### src/rtl/traffic_light_pkg.sv
// Shared phase encoding and default timing for the two-way traffic light controller.
package traffic_light_pkg;

   typedef enum logic [2:0] {
      N_GRN,
      N_YLW,
      RED_A,
      W_GRN,
      W_YLW,
      RED_B
   } state_t;

   localparam int DEF_GRN_CYCLES     = 8;
   localparam int DEF_MIN_GRN_CYCLES = 4;
   localparam int DEF_YLW_CYCLES     = 3;
   localparam int DEF_ALLRED_CYCLES  = 2;

   function automatic int max2(input int a, input int b);
      return (a > b) ? a : b;
   endfunction

   function automatic state_t next_phase(input state_t s);
      case (s)
         N_GRN:   return N_YLW;
         N_YLW:   return RED_A;
         RED_A:   return W_GRN;
         W_GRN:   return W_YLW;
         W_YLW:   return RED_B;
         default: return N_GRN;
      endcase
   endfunction

endpackage

### src/rtl/traffic_light_top_ped_request_latch.sv
// Sticky pedestrian request flag; a press on the clearing edge keeps it set.
module ped_request_latch (
   input  logic clk,
   input  logic rst,
   input  logic set,
   input  logic clear,
   output logic pending
);

   logic pending_q;

   always_ff @(posedge clk or posedge rst) begin
      if (rst)        pending_q <= 1'b0;
      else if (set)   pending_q <= 1'b1;
      else if (clear) pending_q <= 1'b0;
   end

   assign pending = pending_q;

endmodule

### src/rtl/traffic_light_top.sv
// Two-direction traffic light: six-phase Moore FSM with pedestrian-shortened greens.
module traffic_light_top
   import traffic_light_pkg::*;
#(
   parameter int GRN_CYCLES     = DEF_GRN_CYCLES,
   parameter int MIN_GRN_CYCLES = DEF_MIN_GRN_CYCLES,
   parameter int YLW_CYCLES     = DEF_YLW_CYCLES,
   parameter int ALLRED_CYCLES  = DEF_ALLRED_CYCLES
) (
   input  logic clk,
   input  logic reset_n,        // active-high despite the name
   input  logic north_ped_sig,
   input  logic west_ped_sig,
   output logic red_0,
   output logic ylw_0,
   output logic grn_0,
   output logic red_1,
   output logic ylw_1,
   output logic grn_1,
   output logic debug
);

   localparam int MAX_CYC = max2(max2(GRN_CYCLES, MIN_GRN_CYCLES), max2(YLW_CYCLES, ALLRED_CYCLES));
   localparam int CNT_W   = $clog2(MAX_CYC + 1);

   state_t           state_q, state_d;
   logic [CNT_W-1:0] dwell_q, dwell_d;
   logic             north_pend, west_pend;
   logic             leave;
   int               limit;

   always_comb begin
      case (state_q)
         N_GRN:   limit = north_pend ? MIN_GRN_CYCLES : GRN_CYCLES;
         W_GRN:   limit = west_pend  ? MIN_GRN_CYCLES : GRN_CYCLES;
         N_YLW,
         W_YLW:   limit = YLW_CYCLES;
         default: limit = ALLRED_CYCLES;
      endcase
      // >= rather than == so a request landing after the minimum ends green at once
      leave   = int'(dwell_q) >= (limit - 1);
      state_d = leave ? next_phase(state_q) : state_q;
      dwell_d = leave ? '0 : dwell_q + CNT_W'(1);
   end

   always_ff @(posedge clk or posedge reset_n) begin
      if (reset_n) begin
         state_q <= RED_B;
         dwell_q <= '0;
      end else begin
         state_q <= state_d;
         dwell_q <= dwell_d;
      end
   end

   ped_request_latch u_north_latch (
      .clk     (clk),
      .rst     (reset_n),
      .set     (north_ped_sig),
      .clear   ((state_q == N_YLW) && leave),
      .pending (north_pend)
   );

   ped_request_latch u_west_latch (
      .clk     (clk),
      .rst     (reset_n),
      .set     (west_ped_sig),
      .clear   ((state_q == W_YLW) && leave),
      .pending (west_pend)
   );

   assign grn_0 = (state_q == N_GRN);
   assign ylw_0 = (state_q == N_YLW);
   assign red_0 = ~(grn_0 | ylw_0);
   assign grn_1 = (state_q == W_GRN);
   assign ylw_1 = (state_q == W_YLW);
   assign red_1 = ~(grn_1 | ylw_1);
   assign debug = north_pend | west_pend;

endmodule

### config.mk
export PLATFORM = ihp-sg13g2
export DESIGN_NAME = traffic_light_top
export DESIGN_NICKNAME = d
export VERILOG_FILES = /design/src/rtl/traffic_light_pkg.sv /design/src/rtl/traffic_light_top_ped_request_latch.sv /design/src/rtl/traffic_light_top.sv
export SDC_FILE = /design/constraint.sdc
export NUM_CORES = 1
export LEC_CHECK = 0
export BUFFER_PORTS_ARGS = -buffer_cell sg13g2_buf_2
export CELL_PAD_IN_SITES_DETAIL_PLACEMENT = 0
export CELL_PAD_IN_SITES_GLOBAL_PLACEMENT = 2
export CORE_AREA = 25 25 88 91
export DETAILED_ROUTE_END_ITERATION = 8
export DIE_AREA = 0 0 113 116
export PLACE_DENSITY = 0.62
export SLEW_MARGIN = 10
export SYNTH_ARGS = -nofsm -noshare
export SYNTH_HDL_FRONTEND = slang
export SYNTH_SLANG_ARGS = --single-unit
### constraint.sdc
create_clock -name clk -period 1.77 [get_ports clk]
set_input_delay 0.354 -clock clk [delete_from_list [all_inputs] [get_ports clk]]
set_output_delay 0.354 -clock clk [all_outputs]
set_load 0.05 [all_outputs]
==> impl_metrics.yaml, run 1 <==
status:
  status: "finished, final reports clean"
synth:
  synth-xor-area-share: 0
  synth_area_um2: 853
  ys_types: 16
  synth_comb_area_leader: "simple AND/OR/NAND/NOR gates"
  synth_compound_area_frac: 0.174
  synth-seq-area-share: 0.460
  yosys.area_share.simple: 0.319
  synthMuxAreaShare: 0.0213
  syn_inst: 60
  ys_warn_count: 1
  syn_nets: 64
  ys_ff_latch: 8
  avgSynthCellArea_um2: 14.2
floorplan:
  die_y_um: 116
  io_pins: 11
  core_mm2: 0.00401
  tap_cells: 0
  dieArea_mm2: 0.0131
  die_width_um: 113
  core.rowCount: 17
  start_util: 0.213
clock_tree:
  worstSkewPairLatency_ps: 160
  clock_sinks: 8
  post_cts_resized: 0
  cts_root_buf: "buf_2"
  hold_buffers: 0
  cts_buffers: 3
  cts_setup_buffers: 0
  cts_buffer_depth: 2
  cts_tree: "done"
  htree_num_levels: 1
  path_clk_slew_ps: 50
hold_path:
  min_path_type: "flop to flop"
  hold_path_depth: 1
grt:
  grt_max_degree: 9
  grt_pass1_vias: 447
  grt_pass1_wl_mm: 2.89
  track_usage: 0.0212
  grt-ovfl-total: 0
  antenna_found_initial: 0
timing:
  slew_violations: 0
  slew_headroom: 0.872
  period_share: 0.720
  final.setup.tns_ps: 0
  rsz0062_at_grt: "no"
  setup_viol: 0
  finClkSkew_ps: 3.35
  final_hold_viol_count: 0
  drv_fanout: 0
  worst_slew_pin_slew_ps: 320
  fin_crit_ps: 1270
  clock.fmax_mhz: 785
  hold_slack_ps: 329
detailed_routing:
  drt_iter0_drc: 29
  vias: 429
  dr.pass1.iters: 3
  drt_wl_total_mm: 1.83
  ant_nets: 0
  drcViolationCount: 0
  viasPerCell: 5.88
  wl_per_cell_um: 25.0
worst_setup_path:
  setup.worst_path.end_class: "output port"
  critPathLaunchType: "flop"
  reg2regPathDepth: 5
  cp.required_ps: 1420
  crit_type: "flop to output port"
  arrival_ps: 920
  crit_fanout: 8
power:
  p_leak_nw: 190
  powerDensity_mw_per_mm2: 951
  ir_worst_vdd_mv: 1.94
final_layout:
  drive_above_1_share: 0.205
  diodes: 0
  area_growth_pct: 13.8
  instances_no_fill: 73
  fill_cells: 295
  fin_nets: 79
  post-route-util: 0.242
placed_design:
  port_buffers: 10
  place.gp.congestion: 0.458
  post-dp-hpwl_mm: 1.43
  post-place-cells: 70
job:
  max_cap_viol_count: 0
## cells in the final DEF, fill, tap and decap left out
cell type,instances
a21oi_1,5
or2_1,2
buf_2,13
dfrbpq_1,8
a21o_2,1
a221oi_1,1
nand2_1,7
nor2_1,12
mux2_1,1
nand2b_2,1
o21ai_1,4
and2_1,1
inv_1,4
nand2b_1,3
nor4_1,1
a21o_1,3
nor3_1,6
## cells in the mapped netlist (all sizes together)
cell type	instances	area, µm²
a21o	4	52.6
inv	4	21.8
dfrbpq	8	392
or2	2	18.1
nor2	12	87.1
a221oi	1	14.5
o21ai	4	36.3
and2	1	9.07
nor4	1	10.9
nand2	7	50.8
nand2b	4	41.7
mux2	1	18.1
nor3	6	54.4
a21oi	5	45.4
## state kept, by name (all words and copies together), names as in the netlist
register / count
u_west_latch.pending: 1
state_q: 3
dwell_q: 3
u_north_latch.pending: 1
## worst max-delay path, cell delays in order (launching register included)
cell and delay, ps:
dfrbpq_1 260, nand2b_1 160, nor2_1 140, nor2_1 70, buf_2 140
## through the flow
step | instance area, µm² | worst slack (ps) | total power, mW
finish | 971 | 496 | 0.923
global route | 971 | 353 | 0.991
CTS | 971 | 480 | 0.935
detailed placement | 943 | 519 | 0.857
global placement | 943 | 509 | 0.863
floorplan | 853 | 333 | 0.734
## power by group
| group | internal (mW) | switching, mW | total, mW |
|---|---|---|---|
| logic | 0.165 | 0.282 | 0.447 |
| registers | 0.340 | 0.0604 | 0.400 |
| clock network | 0.0336 | 0.0417 | 0.0755 |
| total | 0.538 | 0.384 | 0.923 |
## area by class of cell
type | count | area (µm²) | area share
Multi-Input combinational cell | 48 | 439 | 0.452
Timing Repair Buffer | 10 | 90.7 | 0.0935
Sequential cell | 8 | 392 | 0.404
Inverter | 4 | 21.8 | 0.0224
Clock buffer | 3 | 27.2 | 0.0280
## path summary, 6_finish.rpt
| kind | from | to | slack (ps) |
|---|---|---|---|
| max | state_q[0]$_DFFE_PP1P_ | red_1 | 500 |
| min | dwell_q[0]$_DFF_PP0_ | dwell_q[0]$_DFF_PP0_ | 330 |
| max reg2reg | state_q[0]$_DFFE_PP1P_ | state_q[0]$_DFFE_PP1P_ | 530 |
| min reg2reg | dwell_q[0]$_DFF_PP0_ | dwell_q[0]$_DFF_PP0_ | 330 |
| max in group asynchronous | reset_n | dwell_q[1]$_DFF_PP0_ | 1150 |
| min in group asynchronous | reset_n | state_q[0]$_DFFE_PP1P_ | 600 |
## metal layers
layer	GRT usage	routed length (µm)
Metal5	0	0
Metal3	0.0302	788
Metal4	0	0
Metal2	0.0573	1040
## cells by family (layout without fill, tap and decap cells)
family / after synthesis / after routing
muxes: 1 / 1
buffers and inverters: 4 / 17
DFF: 8 / 8
and+or+nand+nor: 33 / 33
AOI/OAI and AO/OA: 14 / 14
Power figures use the tool's default switching activity.
==> run 2, diff against run 1 <==
Clock period 1.77 ns to 1.3 ns, I/O delays scaled along.
==> run 2 against run 1 <==
Against the previous run:
- cell area is 2.6% higher
- sequential cell count did not move
- clock-buffer cell count stayed put
- critical path type unchanged
- largest cell class unchanged
==> impl_metrics.yaml, run 2 (synthesis results as in run 1) <==
timing:
  period_share: 0.849
  final.setup.tns_ps: 0
  fin_crit_ps: 1100
  slew_headroom: 0.909
  setup_viol: 0
  drv_fanout: 0
  fin_ws_ps: 197
  worst_slew_pin_slew_ps: 229
  clock.fmax_mhz: 906
  slew_violations: 0
  finClkSkew_ps: 0.190
  rsz0062_at_grt: "no"
  final_hold_viol_count: 0
placed_design:
  post-place-cells: 72
  post-place-ws_ps: 228
  post-dp-hpwl_mm: 1.39
  port_buffers: 10
  place.gp.congestion: 0.473
detailed_routing:
  ant_nets: 0
  dr.pass1.iters: 2
  drt_iter0_drc: 44
  wl_per_cell_um: 22.6
  drcViolationCount: 0
  vias: 441
  drt_wl_total_mm: 1.70
  viasPerCell: 5.88
worst_setup_path:
  crit_slowest_cell: "dfrbpq_1"
  arrival_ps: 840
  cp.required_ps: 1040
  setup.worst_path.end_class: "output port"
  critical-path-top-delay-family: "simple AND/OR/NAND/NOR gates"
  critPathLaunchType: "flop"
  reg2regPathDepth: 5
  critPathMaxStageDelay_ps: 210
  path_cells: "nand2b_1, nor2_2, nor2_1, buf_2"
  crit_cells: 4
  cp_num_buf_inv: 1
  crit_type: "flop to output port"
  crit_fanout: 5
hold_path:
  min_path_type: "input port to flop"
  hold_path_depth: 2
clock_tree:
  cts_root_buf: "buf_2"
  post_cts_resized: 0
  hold_buffers: 0
  clock_sinks: 8
  htree_num_levels: 1
  cts_tree: "done"
  cts_buffer_depth: 2
  cts_buffers: 3
  path_clk_slew_ps: 50
  worstSkewPairLatency_ps: 150
  cts_setup_buffers: 0
grt:
  grt_pass1_wl_mm: 2.78
  grt_max_degree: 9
  grt-ovfl-total: 0
  track_usage: 0.0199
  grt_pass1_vias: 475
  antenna_found_initial: 0
final_layout:
  drive_above_1_share: 0.240
  fill_cells: 292
  layout_commonest_cell: "buf_2"
  area_growth_pct: 16.8
  diodes: 0
  regArea_um2: 392
  final_cell_mix: "buf_2, nor2_1, dfrbpq_1, nand2_1, nor3_1"
  multiInputGateArea_um2: 450
  post-route-util: 0.248
  reg_top3: "dwell_q: 3 flops, state_q: 3 flops"
  instances_no_fill: 75
  fin_nets: 81
power:
  p_int_mw: 0.750
  pwr-share-comb: 0.508
  p_total_mw: 1.28
  pwr-share-seq: 0.416
  power.switching_mw: 0.526
  switching_share: 0.412
  ir_worst_vdd_mv: 5.43
  p_clk_frac: 0.076
  powerDensity_mw_per_mm2: 1280
  p_leak_nw: 189
job:
  max_cap_viol_count: 0
floorplan:
  start_util: 0.213
  dieArea_mm2: 0.0131
  die_width_um: 113
  io_pins: 11
  tap_cells: 0
  die_y_um: 116
  core.rowCount: 17
  core_mm2: 0.00401
status:
  status: "finished, final reports clean"
## run 2: cell types whose count changed in the layout (fill, tap and decap cells not counted), sizes merged
cell,previous run,this run
buf,13,15
## run 2: worst paths after layout
check	slack, ps	start	to
worst min register to register	320	dwell_q[0]$_DFF_PP0_	dwell_q[0]$_DFF_PP0_
min in group asynchronous	500	reset_n	dwell_q[0]$_DFF_PP0_
max in group asynchronous	780	reset_n	state_q[0]$_DFFE_PP1P_
worst max register to register	230	state_q[1]$_DFFE_PP0P_	state_q[0]$_DFFE_PP1P_
worst min-delay path	260	north_ped_sig	u_north_latch.pending$_DFFE_PP0P_
worst max-delay path	200	state_q[1]$_DFFE_PP0P_	red_1
## run 2: power groups by stage
stage               clock network, mW  registers, mW  logic (mW)
floorplan                           0          0.526       0.485
global placement                    0          0.537       0.664
detailed placement                  0          0.539       0.655
CTS                             0.102          0.534       0.658
global route                    0.114          0.544       0.714
finish                         0.0971          0.531       0.648
## run 2: layer usage
metal / wire [µm] / up-vias / part of all wire / GRT usage
Metal2: 902 / 192 / 0.53 / 0.0471
Metal3: 769 / 6 / 0.45 / 0.0336
Metal1: - / 243 / - / -
Metal4: 26 / 0 / 0.015 / 0
Metal5: 0 / - / 0 / 0
## run 2: area by class of cell
class,instances,area share
Inverter,4,0.0219
Sequential cell,8,0.393
Multi-Input combinational cell,48,0.452
Clock buffer,3,0.0273
Timing Repair Buffer,12,0.106
## run 2: per-stage QoR
step / instance area [µm²] / hold slack [ps]
after floorplan: 864 / 275
after global placement: 969 / 321
after detailed placement: 969 / 311
after CTS: 996 / 258
after global routing: 996 / 245
final: 996 / 265
